==> src/rtl/prog_load_dump_pkg.sv <==
// prog_load_dump_pkg: shared types, constants and helpers for the program load/run/dump sequencer.
package prog_load_dump_pkg;

    typedef enum logic [2:0] {S_IDLE, S_LOAD, S_CLEAR, S_RUN, S_DUMP, S_DONE} state_e;
    typedef enum logic [1:0] {RD_IDLE, RD_ADDR, RD_DATA, RD_FIN} rd_phase_e;

    localparam logic [31:0] NOP_WORD = 32'h0;

    function automatic logic [31:0] clamp_len(input logic [31:0] len, input logic [31:0] lim);
        return (len > lim) ? lim : len;
    endfunction

endpackage

==> src/rtl/ldc_dump_reader.sv <==
// ldc_dump_reader: streams data-memory words 0..len-1 out through a valid/ready port, one word per two cycles.
module ldc_dump_reader
    import prog_load_dump_pkg::*;
#(
    parameter int DATA_W = 32,
    parameter int DA_W   = 6
) (
    input  logic              clk,
    input  logic              reset,
    input  logic              start,
    input  logic [DA_W:0]     len,
    output logic              finished,
    output logic [DA_W-1:0]   dmem_raddr,
    input  logic [DATA_W-1:0] dmem_rdata,
    output logic              m_valid,
    input  logic              m_ready,
    output logic [DATA_W-1:0] m_data,
    output logic              m_last
);

    rd_phase_e         ph_q, ph_d;
    logic [DA_W:0]     idx_q, len_q;
    logic              fresh_q;
    logic [DATA_W-1:0] hold_q;

    always_comb begin
        ph_d = ph_q;
        case (ph_q)
            RD_ADDR: ph_d = RD_DATA;
            RD_DATA: if (m_ready) ph_d = m_last ? RD_IDLE : RD_ADDR;
            RD_FIN:  ph_d = RD_IDLE;
            default: ph_d = ph_q;
        endcase
        if (start) ph_d = (len == '0) ? RD_FIN : RD_ADDR;
    end

    always_ff @(posedge clk) begin
        if (reset) begin
            ph_q    <= RD_IDLE;
            idx_q   <= '0;
            len_q   <= '0;
            fresh_q <= 1'b0;
            hold_q  <= '0;
        end else begin
            ph_q    <= ph_d;
            fresh_q <= ph_q == RD_ADDR;
            if (fresh_q) hold_q <= dmem_rdata;
            if (start) begin
                idx_q <= '0;
                len_q <= len;
            end else if (m_valid && m_ready) begin
                idx_q <= idx_q + (DA_W+1)'(1);
            end
        end
    end

    // The read data is live only in the first data cycle; later stall cycles replay the captured copy.
    assign m_data     = fresh_q ? dmem_rdata : hold_q;
    assign m_valid    = ph_q == RD_DATA;
    assign m_last     = m_valid && (idx_q == len_q - (DA_W+1)'(1));
    assign dmem_raddr = idx_q[DA_W-1:0];
    assign finished   = (ph_q == RD_FIN) || (m_valid && m_ready && m_last);

endmodule

==> src/rtl/prog_load_dump_ctrl.sv <==
// prog_load_dump_ctrl: loads imem from a stream with the core held in reset, runs it for a budget, dumps dmem.
// Define LDC_IMEM_CLEAR_EN to zero-fill the unloaded tail of imem before the run.
module prog_load_dump_ctrl
    import prog_load_dump_pkg::*;
#(
    parameter int DATA_W     = 32,
    parameter int IMEM_DEPTH = 64,
    parameter int DMEM_DEPTH = 64,
    parameter int RUN_W      = 16,
    localparam int IA_W      = $clog2(IMEM_DEPTH),
    localparam int DA_W      = $clog2(DMEM_DEPTH)
) (
    input  logic              clk,
    input  logic              reset,
    input  logic              start,
    input  logic [IA_W:0]     load_len,
    input  logic [RUN_W-1:0]  run_cycles,
    input  logic [DA_W:0]     dump_len,
    input  logic              s_valid,
    output logic              s_ready,
    input  logic [DATA_W-1:0] s_data,
    output logic              imem_we,
    output logic [IA_W-1:0]   imem_addr,
    output logic [DATA_W-1:0] imem_wdata,
    output logic              cpu_reset,
    output logic [DA_W-1:0]   dmem_raddr,
    input  logic [DATA_W-1:0] dmem_rdata,
    output logic              m_valid,
    input  logic              m_ready,
    output logic [DATA_W-1:0] m_data,
    output logic              m_last,
    output logic              busy,
    output logic              done
);

    localparam logic [IA_W:0] IMEM_FULL = (IA_W+1)'(IMEM_DEPTH);

    state_e            state_q, state_d;
    logic [IA_W:0]     cnt_q, load_len_q;
    logic [DA_W:0]     dump_len_q;
    logic [RUN_W-1:0]  run_q;
    logic              imem_we_q;
    logic [IA_W-1:0]   imem_addr_q;
    logic [DATA_W-1:0] imem_wdata_q;
    logic              load_done, load_wr, clr_wr, dump_start, dump_fin;

    assign load_done = cnt_q == load_len_q;
    assign load_wr   = s_valid && s_ready;
`ifdef LDC_IMEM_CLEAR_EN
    assign clr_wr    = (state_q == S_CLEAR) && (cnt_q != IMEM_FULL);
`else
    assign clr_wr    = 1'b0;
`endif
    assign dump_start = (state_q == S_RUN) && (state_d == S_DUMP);

    always_ff @(posedge clk) state_q <= reset ? S_IDLE : state_d;

    // Leaving LOAD/CLEAR waits for the counter to settle, so the final write lands before the core runs.
    always_comb begin
        state_d = state_q;
        case (state_q)
            S_IDLE:  if (start) state_d = S_LOAD;
`ifdef LDC_IMEM_CLEAR_EN
            S_LOAD:  if (load_done) state_d = (cnt_q == IMEM_FULL) ? S_RUN : S_CLEAR;
            S_CLEAR: if (cnt_q == IMEM_FULL) state_d = S_RUN;
`else
            S_LOAD:  if (load_done) state_d = S_RUN;
`endif
            S_RUN:   if (run_q <= RUN_W'(1)) state_d = S_DUMP;
            S_DUMP:  if (dump_fin) state_d = S_DONE;
            S_DONE:  state_d = S_IDLE;
            default: state_d = S_IDLE;
        endcase
    end

    always_comb begin
        busy      = state_q != S_IDLE;
        done      = state_q == S_DONE;
        cpu_reset = !((state_q == S_RUN) && (run_q != '0));
        s_ready   = (state_q == S_LOAD) && !load_done;
    end

    always_ff @(posedge clk) begin
        if (reset) begin
            cnt_q        <= '0;
            load_len_q   <= '0;
            dump_len_q   <= '0;
            run_q        <= '0;
            imem_we_q    <= 1'b0;
            imem_addr_q  <= '0;
            imem_wdata_q <= '0;
        end else begin
            imem_we_q <= load_wr || clr_wr;
            if (load_wr || clr_wr) begin
                imem_addr_q  <= cnt_q[IA_W-1:0];
                imem_wdata_q <= load_wr ? s_data : DATA_W'(NOP_WORD);
                cnt_q        <= cnt_q + (IA_W+1)'(1);
            end
            if (state_q == S_IDLE) begin
                cnt_q <= '0;
                if (start) begin
                    load_len_q <= (IA_W+1)'(clamp_len(32'(load_len), 32'(IMEM_DEPTH)));
                    dump_len_q <= (DA_W+1)'(clamp_len(32'(dump_len), 32'(DMEM_DEPTH)));
                    run_q      <= run_cycles;
                end
            end
            if ((state_q == S_RUN) && (run_q != '0)) run_q <= run_q - RUN_W'(1);
        end
    end

    assign imem_we    = imem_we_q;
    assign imem_addr  = imem_addr_q;
    assign imem_wdata = imem_wdata_q;

    ldc_dump_reader #(.DATA_W(DATA_W), .DA_W(DA_W)) u_reader (
        .clk        (clk),
        .reset      (reset),
        .start      (dump_start),
        .len        (dump_len_q),
        .finished   (dump_fin),
        .dmem_raddr (dmem_raddr),
        .dmem_rdata (dmem_rdata),
        .m_valid    (m_valid),
        .m_ready    (m_ready),
        .m_data     (m_data),
        .m_last     (m_last)
    );

endmodule

==> config.mk <==
export PLATFORM = asap7
export DESIGN_NAME = prog_load_dump_ctrl
export DESIGN_NICKNAME = d
export VERILOG_FILES = /design/src/rtl/prog_load_dump_pkg.sv /design/src/rtl/ldc_dump_reader.sv /design/src/rtl/prog_load_dump_ctrl.sv
export SDC_FILE = /design/constraint.sdc
export NUM_CORES = 1
export LEC_CHECK = 0
export ABC_AREA = 0
export BUFFER_PORTS_ARGS = -buffer_cell BUFx4_ASAP7_75t_R
export CORE_ASPECT_RATIO = 0.8
export CORE_MARGIN = 2
export CORE_UTILIZATION = 50
export CORNER = TC
export DETAILED_ROUTE_END_ITERATION = 16
export GPL_TIMING_DRIVEN = 0
export PLACE_DENSITY_LB_ADDON = 0.3
export RECOVER_POWER = 50
export SLEW_MARGIN = 10
export SYNTH_ARGS = -nofsm -noshare
export SYNTH_HDL_FRONTEND = slang
export SYNTH_SLANG_ARGS = --single-unit
==> constraint.sdc <==
# times in ps, capacitances in fF
create_clock -name clk -period 616 [get_ports clk]
set_input_delay 92.4 -clock clk [delete_from_list [all_inputs] [get_ports clk]]
set_output_delay 92.4 -clock clk [all_outputs]
set_load 3 [all_outputs]
==> asap7_excerpts/config.mk <==
# From asap7/config.mk (excerpt)
# A value set with ?= is a default, which the design's own settings replace.
export DONT_USE_CELLS          = *x1p*_ASAP7* *xp*_ASAP7*
export DONT_USE_CELLS          += SDF* ICG*
export IO_PLACER_H             ?= M4
export IO_PLACER_V             ?= M5
export PLACE_DENSITY ?= 0.60
export MIN_ROUTING_LAYER       ?= M2
export MIN_CLK_ROUTING_LAYER   ?= M4
export MAX_ROUTING_LAYER       ?= M7
==> asap7_excerpts/tech.lef <==
# From asap7/lef/asap7_tech_1x_201209.lef (excerpt)
LAYER M2
  TYPE ROUTING ;
  DIRECTION HORIZONTAL ;
  WIDTH 0.018 ;
  PITCH 0.045 0.036 ;
END M2
LAYER M3
  TYPE ROUTING ;
  DIRECTION VERTICAL ;
  PITCH 0.036 ;
  WIDTH 0.018 ;
END M3
LAYER M4
  TYPE ROUTING ;
  DIRECTION HORIZONTAL ;
  PITCH 0.048 ;
  WIDTH 0.024 ;
END M4
LAYER M5
  TYPE ROUTING ;
  DIRECTION VERTICAL ;
  PITCH 0.048 ;
  WIDTH 0.024 ;
END M5
LAYER M6
  TYPE ROUTING ;
  DIRECTION HORIZONTAL ;
  PITCH 0.064 ;
  WIDTH 0.032 ;
END M6
LAYER M7
  TYPE ROUTING ;
  DIRECTION VERTICAL ;
  PITCH 0.064 ;
  WIDTH 0.032 ;
  TYPE ROUTING ;
  DIRECTION VERTICAL ;
END M7
# From asap7/lef/asap7sc7p5t_28_R_1x_220121a.lef (excerpt)
SITE asap7sc7p5t
  CLASS CORE ;
  SIZE 0.054 BY 0.270 ;
END asap7sc7p5t
==> asap7_excerpts/setRC.tcl <==
# From asap7/setRC.tcl (excerpt)
# kohm/um and fF/um, for estimates until the routed wires are extracted.
set_layer_rc -layer M2 -resistance 4.62311E-02 -capacitance 1.84542E-01
set_layer_rc -layer M3 -resistance 3.63251E-02 -capacitance 1.53955E-01
set_layer_rc -layer M4 -resistance 2.03083E-02 -capacitance 1.89434E-01
set_layer_rc -layer M5 -resistance 1.93005E-02 -capacitance 1.71593E-01
set_layer_rc -layer M6 -resistance 1.18619E-02 -capacitance 1.76146E-01
set_layer_rc -layer M7 -resistance 1.25311E-02 -capacitance 1.47030E-01
set_wire_rc -signal -resistance 3.23151E-02 -capacitance 1.73323E-01
set_wire_rc -clock -resistance 5.13971E-02 -capacitance 1.44549E-01
==> asap7_excerpts/cells.lib <==
/* An excerpt, not the whole library; the values are those that the flow read. Cells: for some kinds
   of gate, the type with the most instances after synthesis of the first run. It also covers part
   of the worst setup path after synthesis of the first run. Delay tables are given for some arcs of
   that path, cut to the rows and columns near its slews and loads. Of an arc's conditions, only
   those that set its delay on the path are kept. The other tables are samples, cut to their first
   index points. All files have the units and conditions of the first. Everything else is left out.
   */
/* asap7/lib/NLDM/asap7sc7p5t_INVBUF_RVT_TT_nldm_220122.lib.gz */
library (asap7sc7p5t_INVBUF_RVT_TT_nldm_211120) {
  delay_model : table_lookup;
  capacitive_load_unit (1,ff);
  leakage_power_unit : "1pW";
  time_unit : "1ps";
  voltage_unit : "1V";
  nom_temperature : 25;
  nom_voltage : 0.7;
  operating_conditions (PVT_0P7V_25C) {
    process : 1;
    temperature : 25;
    voltage : 0.7;
  }
  cell (INVx1_ASAP7_75t_R) {
    area : 0.04374;
    leakage_power () {
      value : 51.1588;
    }
    pin (Y) {
      direction : output;
      function : "!A";
      max_capacitance : 46.08;
    }
    pin (A) {
      direction : input;
      capacitance : 0.619928;
      rise_capacitance : 0.619928;
      fall_capacitance : 0.619647;
    }
  }
}
/* asap7/lib/NLDM/asap7sc7p5t_OA_RVT_TT_nldm_211120.lib.gz */
library (asap7sc7p5t_OA_RVT_TT_nldm_211120) {
  lu_table_template (delay_template_7x7_x1) {
    variable_1 : input_net_transition;
    variable_2 : total_output_net_capacitance;
  }
  cell (OA211x2_ASAP7_75t_R) {
    area : 0.11664;
    leakage_power () {
      value : 158.446;
    }
    pin (Y) {
      direction : output;
      function : "(A1 * B * C) + (A2 * B * C)";
      max_capacitance : 92.16;
      timing () {
        related_pin : "C";
        timing_sense : positive_unate;
        timing_type : combinational;
        when : "(A1 * A2 * B)";
        cell_fall (delay_template_7x7_x1) {
          index_1 ("5, 10");
          index_2 ("1.44, 2.88, 5.76");
          values ( \
            "37.0058, 41.0607, 47.5157", \
            "38.6479, 42.7264, 49.1665" \
          );
        }
      }
    }
    pin (A1) {
      direction : input;
      capacitance : 0.488092;
      rise_capacitance : 0.483123;
      fall_capacitance : 0.488092;
    }
    pin (A2) {
      direction : input;
      capacitance : 0.516908;
      rise_capacitance : 0.516651;
      fall_capacitance : 0.516908;
    }
    pin (B) {
      direction : input;
      capacitance : 0.393812;
      rise_capacitance : 0.393812;
      fall_capacitance : 0.387549;
    }
    pin (C) {
      direction : input;
      capacitance : 0.404454;
      rise_capacitance : 0.404454;
      fall_capacitance : 0.395856;
    }
  }
}
/* asap7/lib/NLDM/asap7sc7p5t_SEQ_RVT_TT_nldm_220123.lib */
library (asap7sc7p5t_SEQ_RVT_TT_nldm_220123) {
  lu_table_template (delay_template_7x7) {
    variable_1 : input_net_transition;
    variable_2 : total_output_net_capacitance;
  }
  power_lut_template (passive_power_template_7x1) {
    variable_1 : input_transition_time;
  }
  cell (DFFHQNx1_ASAP7_75t_R) {
    area : 0.2916;
    leakage_power () {
      value : 229.737;
    }
    pin (QN) {
      direction : output;
      function : "IQN";
      max_capacitance : 46.08;
      timing () {
        related_pin : "CLK";
        timing_sense : non_unate;
        timing_type : rising_edge;
        cell_rise (delay_template_7x7) {
          index_1 ("5, 10");
          index_2 ("2.88, 5.76");
          values ( \
            "59.6949, 73.0025", \
            "61.4278, 74.7336" \
          );
        }
      }
    }
    pin (CLK) {
      direction : input;
      capacitance : 0.474736;
      rise_capacitance : 0.474467;
      fall_capacitance : 0.474736;
      internal_power () {
        when : "(!D * !QN)";
        fall_power (passive_power_template_7x1) {
          index_1 ("5, 10");
          values ( \
            "0.573837, 0.570405" \
          );
        }
      }
    }
    pin (D) {
      direction : input;
      capacitance : 0.558822;
      rise_capacitance : 0.558822;
      fall_capacitance : 0.555706;
    }
    ff (IQN,IQNN) {
      clocked_on : "CLK";
      next_state : "!D";
    }
  }
}
/* asap7/lib/NLDM/asap7sc7p5t_SIMPLE_RVT_TT_nldm_211120.lib.gz */
library (asap7sc7p5t_SIMPLE_RVT_TT_nldm_211120) {
  lu_table_template (delay_template_7x7_x1) {
    variable_1 : input_net_transition;
    variable_2 : total_output_net_capacitance;
  }
  cell (AND2x2_ASAP7_75t_R) {
    area : 0.08748;
    pin (Y) {
      direction : output;
      function : "(A * B)";
      max_capacitance : 92.16;
      timing () {
        related_pin : "B";
        timing_sense : positive_unate;
        timing_type : combinational;
        cell_fall (delay_template_7x7_x1) {
          index_1 ("10, 20");
          index_2 ("2.88, 5.76");
          values ( \
            "23.8095, 29.1045", \
            "27.4639, 32.7735" \
          );
        }
      }
    }
    pin (A) {
      direction : input;
      capacitance : 0.483326;
      rise_capacitance : 0.483326;
      fall_capacitance : 0.470103;
    }
    pin (B) {
      direction : input;
      capacitance : 0.526322;
      rise_capacitance : 0.526025;
      fall_capacitance : 0.526322;
    }
  }
  cell (AND3x1_ASAP7_75t_R) {
    area : 0.08748;
    pin (Y) {
      direction : output;
      function : "(A * B * C)";
      max_capacitance : 46.08;
      timing () {
        related_pin : "C";
        timing_sense : positive_unate;
        timing_type : combinational;
        cell_fall (delay_template_7x7_x1) {
          index_1 ("5, 10");
          index_2 ("0.72, 1.44");
          values ( \
            "15.2217, 17.9227", \
            "17.0598, 19.7513" \
          );
        }
      }
    }
    pin (A) {
      direction : input;
      capacitance : 0.589755;
      rise_capacitance : 0.589102;
      fall_capacitance : 0.589755;
    }
    pin (B) {
      direction : input;
      capacitance : 0.553015;
      rise_capacitance : 0.553015;
      fall_capacitance : 0.541101;
    }
    pin (C) {
      direction : input;
      capacitance : 0.55229;
      rise_capacitance : 0.55229;
      fall_capacitance : 0.539277;
    }
  }
  cell (AND5x1_ASAP7_75t_R) {
    area : 0.11664;
    pin (Y) {
      direction : output;
      function : "(A * B * C * D * E)";
      max_capacitance : 368.64;
      timing () {
        related_pin : "B";
        timing_sense : positive_unate;
        timing_type : combinational;
        cell_rise (delay_template_7x7_x1) {
          index_1 ("40, 80");
          index_2 ("5.76, 11.52");
          values ( \
            "64.9931, 88.5397", \
            "72.3526, 96.1181" \
          );
        }
      }
    }
    pin (A) {
      direction : input;
      capacitance : 0.515454;
      rise_capacitance : 0.513543;
      fall_capacitance : 0.515454;
    }
    pin (B) {
      direction : input;
      capacitance : 0.467662;
      rise_capacitance : 0.467662;
      fall_capacitance : 0.45698;
    }
    pin (C) {
      direction : input;
      capacitance : 0.466734;
      rise_capacitance : 0.466734;
      fall_capacitance : 0.454886;
    }
    pin (D) {
      direction : input;
      capacitance : 0.468173;
      rise_capacitance : 0.468173;
      fall_capacitance : 0.455267;
    }
    pin (E) {
      direction : input;
      capacitance : 0.505024;
      rise_capacitance : 0.505024;
      fall_capacitance : 0.491115;
    }
  }
  cell (XNOR2x2_ASAP7_75t_R) {
    area : 0.16038;
    pin (Y) {
      direction : output;
      function : "(A * B) + (!A * !B)";
      max_capacitance : 92.16;
      timing () {
        related_pin : "A";
        timing_sense : negative_unate;
        timing_type : combinational;
        when : "!B";
        cell_fall (delay_template_7x7_x1) {
          index_1 ("20, 40");
          index_2 ("1.44, 2.88");
          values ( \
            "38.5392, 42.1549", \
            "43.2003, 46.8208" \
          );
        }
      }
    }
    pin (A) {
      direction : input;
      capacitance : 0.972655;
      rise_capacitance : 0.968393;
      fall_capacitance : 0.972655;
    }
    pin (B) {
      direction : input;
      capacitance : 0.940348;
      rise_capacitance : 0.940348;
      fall_capacitance : 0.83577;
    }
  }
}
# ---- Use of the excerpt's cells after synthesis of the first run
# cell n total_area_um2
set synth_cells_by_type {}
lappend synth_cells_by_type {DFFHQNx1 128 37.325}
lappend synth_cells_by_type {INVx1 83 3.630}
lappend synth_cells_by_type {OA211x2 57 6.648}
lappend synth_cells_by_type {AND2x2 41 3.587}
lappend synth_cells_by_type {AND3x1 34 2.974}
lappend synth_cells_by_type {XNOR2x2 17 2.726}
lappend synth_cells_by_type {AND5x1 6 0.700}
lappend synth_cells_by_type {{other types (35)} 307 31.114}
lappend synth_cells_by_type {{all cells} 673 88.705}

# ---- Cell delays on the worst setup path before layout of the first run
# No wires, ideal clock.
dict set report synth_launch {
  path_type {flip-flop to output port}
  launch_clock_arrival_ps 0.0
}
# cell pins edge_in_out input_transition_ps fanout load_cap_fF cell_delay_ps
set synth_path_arcs {}
lappend synth_path_arcs {DFFHQNx1 CLK->QN rise->rise 0.0 6 4.12 63.7}
lappend synth_path_arcs {AND5x1 B->Y rise->rise 47.3 3 2.48 52.9}
lappend synth_path_arcs {XNOR2x2 A->Y rise->fall 32.0 1 0.54 39.1}
lappend synth_path_arcs {AND3x1 C->Y fall->fall 9.0 1 0.40 15.5}
lappend synth_path_arcs {OA211x2 C->Y fall->fall 6.3 3 2.18 39.5}
lappend synth_path_arcs {AND2x2 B->Y fall->fall 18.1 1 3.00 27.0}
dict set report synth_capture {
  arrival_ps 237.7
  required_time_ps 523.6
  path_slack_ps 285.9
}

==> impl_metrics.toml, run 1 <==
[run_status]
status = "completed"

[worst_hold_path]
whs_path_depth = 3
min_from = "run_cycles[2]"
hold_path_class = "input pin to flip-flop"
holdPathEnd = "run_q[2]"

[global_routing]
m2_usage_pct = 17.5
grt.m3_usage_pct = 15.3
grt_overflow_total = 0
grt_use_m4_pct = 3.77
grt_max_degree = 17
grt_pass1_vias = 6412
grt.busiest_layer = "M2"
grt.total_usage_pct = 8.33
grt_pass1_wl_mm = 3.25

[pwr]
power_frac_seq_pct = 40.6
netSwitchingFraction_pct = 24.3
internal_power_uw = 508
irDropWorstVdd_mv = 3.35
power_switching_uw = 163
clockPowerShare_pct = 43.9
powerDensity_mw_per_mm2 = 5830
p_comb_share_pct = 15.5
p_leak_nw = 128

[setup_path]
end_kind = "output port"
crit_fanout = 8
cp_data_arrival_time_ps = 378
r2r_start = "run_q[4]"
worstSetupPathType = "flip-flop to output port"
rr_worst_depth = 6
timing.rr.end = "run_q[7]"
startpoint_type = "flip-flop"
reg2reg_slack_ps = 260
cp.required_ps = 524

[synthesis]
ys_top_cells_by_area = "DFFHQNx1 42%, OA211x2 7.5%, NAND2x1 5.4%"
syn_inst = 673
ys.flop_type = "DFFHQNx1"
yosysWarnings = 1
synth_top_area_cell = "DFFHQNx1"
yosysSeqAreaShare_pct = 42.1
synth-seq-cells = 128
netlist_area_um2 = 88.7
async_reset_ff_share_pct = 0
synth_area_per_cell_um2 = 0.132
synth_top_area_share_pct = 42.1
ys_types = 42
synth_nets = 772

[cts]
postCtsSetupBuffers = 0
clk_latency_ps = 84
cts_buffers = 17
cts_root_buf = "BUFx4"
h-tree-depth = 4
cts.sinks = 128
clock_path_buffers = 2
cts-resized-gates = 0
cts-hold-fix-buffers = 0
clkTransAtPathRegs_ps = 15
cts_tree = "done"

[place]
place_congestion = 0.554
dpl.hpwl_mm = 1.66
port_buffers = 181

[flow_run]
max-cap-violations = 0

[cells_and_area]
num-nets-final = 972
synthToLayoutAreaGrowth_pct = 29.9
final_util_pct = 67.1
diodes = 0
layout_commonest_cell = "BUFx4"
most-common-layout-cells = "182 x BUFx4, 128 x DFFHQNx1, 84 x INVx1, 57 x OA211x2, 55 x NAND2x1"
drive_above_1_share_pct = 51.2

[drt]
drt_iter0_markers = 173
totalWireLength_mm = 2.09
drc = 0
antenna_left = 0
post_drt_wl_per_cell_um = 2.15
vias = 6746
firstDrtPassIters = 4
viasPerCell = 6.94

[die]
coreArea_um2 = 172
io_pins = 182
dieArea_um2 = 301
die_x_um = 18.9
start_util_pct = 51.6
row_count = 43
die_h_um = 15.9

[timing]
fin_tns_setup_ps = 0
skew_ps = 5.01
clock.fmax_mhz = 2130
min_period_ps = 471
worst_slew_pin_slew_ps = 69.6
slew_viol_final = 0
rsz0062_at_grt = "false"
hold_viol = 0
worst_hold_slack_ps = 37.9
slew_headroom_pct = 78.2
setup_viol = 0
fin_crit_sh_pct = 76.4
==> per-layer routing <==
| metal | part of all wire (%) | vias to the layer above | wire length, um |
|---|---|---|---|
| M1 | - | 2658 | - |
| M4 | 9.9 | 146 | 207 |
| M7 | 0.14 | - | 3 |
| M2 | 37 | 3513 | 783 |
| M6 | 0 | 2 | 0 |
| M5 | 9.2 | 4 | 193 |
| M3 | 43 | 423 | 903 |
==> critical path: stages, from the launching register on <==
cell      delay [ps]
DFFHQNx1          72
AND5x1            56
AND5x1            66
NOR2x1            44
INVx2             21
BUFx4             31
==> per-stage QoR <==
step | worst slack [ps] | total power, mW | cell area [um2] | cells
finish | 145 | 0.671 | 115 | 972
global route | 133 | 0.686 | 115 | 972
CTS | 160 | 0.675 | 116 | 972
detailed placement | 251 | 0.385 | 110 | 940
global placement | 253 | 0.384 | 110 | 940
floorplan | 286 | 0.348 | 88.7 | 673
==> synth_stat cells (all sizes together), types with 11 or more instances <==
| master | instances |
|---|---|
| DFFHQN | 128 |
| OA211 | 57 |
| XNOR2 | 17 |
| OR2 | 38 |
| AND3 | 34 |
| OR3 | 15 |
| NAND2 | 55 |
| OA21 | 31 |
| NOR2 | 25 |
| BUF | 43 |
| AND2 | 41 |
| OAI21 | 37 |
| AND4 | 11 |
| INV | 85 |
==> flip-flops by register name, summed over array words and instances, names as in the netlist <==
signal,cells
imem_wdata,32
u_reader.fresh_q,1
u_reader.hold_q,32
dump_len_q,7
run_q,16
u_reader.ph_q,2
load_len_q,7
cnt_q,7
u_reader.idx_q,7
imem_we,1
state_q,3
u_reader.len_q,7
imem_addr,6
==> final cells by class <==
class                   count  area (um2)
flip-flops and latches    128        37.3
inverters                  85        3.73
clock buffers              25        5.38
fillers                   881        56.6
repair buffers            181        18.5
multi-input cells         417        43.6
well taps                  86        2.51
plain buffers              43        3.62
clock inverters             7       0.642
==> how the worst max path moves through the flow <==
stage                           end         startpoint  slack [ps]
after global routing      cpu_reset           run_q[4]         133
after floorplan              m_last  u_reader.len_q[1]         286
after CTS                    m_last  u_reader.len_q[1]         160
final                     cpu_reset           run_q[4]         145
after detailed placement     m_last  u_reader.len_q[1]         251
after global placement       m_last  u_reader.len_q[1]         253
==> kinds of logic after synthesis <==
group	synth area share (%)
DFF	42.1
xor gates and xnor gates	3.98
and+or+nand+nor	24.7
buffers and inverters	8.35
AOI/OAI and AO/OA	20.9
==> power by group through the flow <==
stage / logic (mW) / clock network, mW / registers (mW)
floorplan: 0.0687 / 0 / 0.279
global placement: 0.104 / 0 / 0.280
detailed placement: 0.105 / 0 / 0.280
CTS: 0.106 / 0.297 / 0.273
global route: 0.109 / 0.304 / 0.273
finish: 0.104 / 0.295 / 0.272
(Power assumes the default switching activity.)
==> inputs of run 2 (changes only) <==
--- a/config.mk
+++ b/config.mk
@@ -9,7 +9,7 @@
 export BUFFER_PORTS_ARGS = -buffer_cell BUFx4_ASAP7_75t_R
 export CORE_ASPECT_RATIO = 0.8
 export CORE_MARGIN = 2
-export CORE_UTILIZATION = 50
+export CORE_UTILIZATION = 49
 export CORNER = TC
 export DETAILED_ROUTE_END_ITERATION = 16
 export GPL_TIMING_DRIVEN = 0
==> constraint.sdc (replaced) <==
# times in ps, capacitances in fF
create_clock -name clk -period 430 [get_ports clk]
set_input_delay 64.5 -clock clk [delete_from_list [all_inputs] [get_ports clk]]
set_output_delay 64.5 -clock clk [all_outputs]
set_load 3 [all_outputs]
==> impl_metrics.toml, run 2 (same netlist as run 1, synthesis figures left out) <==
[run_status]
status = "completed"

[drt]
post_drt_wl_per_cell_um = 2.20
drt_iter0_markers = 115
firstDrtPassIters = 4
vias = 6752
antenna_left = 0
drc = 0
totalWireLength_mm = 2.15
viasPerCell = 6.93

[pwr]
power.total_uw = 984
irDropWorstVdd_mv = 4.97
p_leak_nw = 129
powerDensity_mw_per_mm2 = 8460

[global_routing]
grt_pass1_vias = 6482
grt_pass1_wl_mm = 3.32
grt_use_m4_pct = 3.47
m2_usage_pct = 18.1
grt_max_degree = 17
grt.m3_usage_pct = 15.6
grt.total_usage_pct = 8.35
grt_overflow_total = 0
grt.busiest_layer = "M2"

[cts]
cts_root_buf = "BUFx4"
cts-hold-fix-buffers = 0
clock_path_buffers = 2
clk_latency_ps = 84
h-tree-depth = 4
cts.sinks = 128
cts_tree = "done"
cts_buffers = 17
clkTransAtPathRegs_ps = 14

[timing]
worst_hold_slack_ps = 10.1
fin_crit_sh_pct = 97.0
slew_headroom_pct = 78.2
rsz0062_at_grt = "false"
setup_slack_ps = 12.7
fin_tns_setup_ps = 0
worst_slew_pin_slew_ps = 69.6
min_period_ps = 417
hold_viol = 0
skew_ps = 5.55
clock.fmax_mhz = 2400
setup_viol = 0
slew_viol_final = 0

[place]
post_dp_cell_area_um2 = 110
dpl.hpwl_mm = 1.67
placed_cells = 940
port_buffers = 181
place_congestion = 0.556
dp_slack_ps = 90.0

[die]
coreArea_um2 = 174
die_x_um = 19.0
row_count = 43
start_util_pct = 51.1
io_pins = 182
die_h_um = 16.0
dieArea_um2 = 305

[cells_and_area]
final_area_um2 = 116
diodes = 0
drive_above_1_share_pct = 51.6
num-nets-final = 975
instances_no_fill = 974
final_util_pct = 66.9
most-common-layout-cells = "182 x BUFx4, 128 x DFFHQNx1, 84 x INVx1, 57 x OA211x2, 55 x NAND2x1"
layout_commonest_cell = "BUFx4"
synthToLayoutAreaGrowth_pct = 31.0

[setup_path]
crit_fanout = 5
r2r_start = "run_q[4]"
cp_data_arrival_time_ps = 353
timing.rr.end = "u_reader.ph_q[1]"
cp.required_ps = 366
reg2reg_slack_ps = 95
worstSetupPathType = "flip-flop to output port"
startpoint_type = "flip-flop"
end_kind = "output port"
rr_worst_depth = 6

[worst_hold_path]
whs_path_depth = 3
holdPathEnd = "run_q[2]"
hold_path_class = "input pin to flip-flop"
min_from = "run_cycles[2]"

[flow_run]
max-cap-violations = 0
-- run 2: worst max-delay path by stage --
stage,from,cells after the start,to,slack [ps]
finish,u_reader.len_q[2],7,m_last,13
global route,u_reader.len_q[2],7,m_last,3
CTS,u_reader.len_q[2],6,m_last,5
detailed placement,u_reader.len_q[1],6,m_last,90
global placement,u_reader.len_q[1],6,m_last,95
floorplan,u_reader.len_q[1],5,m_last,128
-- run 2: metal layers --
layer | routed length, um | vias up
M1 | - | 2663
M2 | 783 | 3503
M3 | 978 | 452
M4 | 232 | 134
M5 | 152 | 0
M6 | 0 | 0
M7 | 0 | -
-- run 2: cell type report --
cell class / count / area (um2)
Multi-Input combinational cell: 417 / 43.9
Clock buffer: 29 / 6.15
Tap cell: 86 / 2.51
Fill cell: 874 / 57.4
Timing Repair Buffer: 184 / 18.8
Buffer: 43 / 3.62
Clock inverter: 2 / 0.175
Inverter: 85 / 3.73
Sequential cell: 128 / 37.3
-- run 2: what timing repair did --
action                     in CTS  in global routing
setup endpoints to repair       1                  1
resized for setup               0                  1
setup buffers                   1                  2
-- run 2: power by group --
group	internal (mW)	switching, mW
logic	0.0795	0.0710
registers	0.380	0.0110
clock network	0.300	0.142
total	0.759	0.224
-- run 2: critical path: stages (launching register included) --
cell      delay [ps]
DFFHQNx1          68
BUFx3             29
XNOR2x2           29
XNOR2x2           34
AND3x1            15
OA211x2           43
AND2x2            24
BUFx4             28
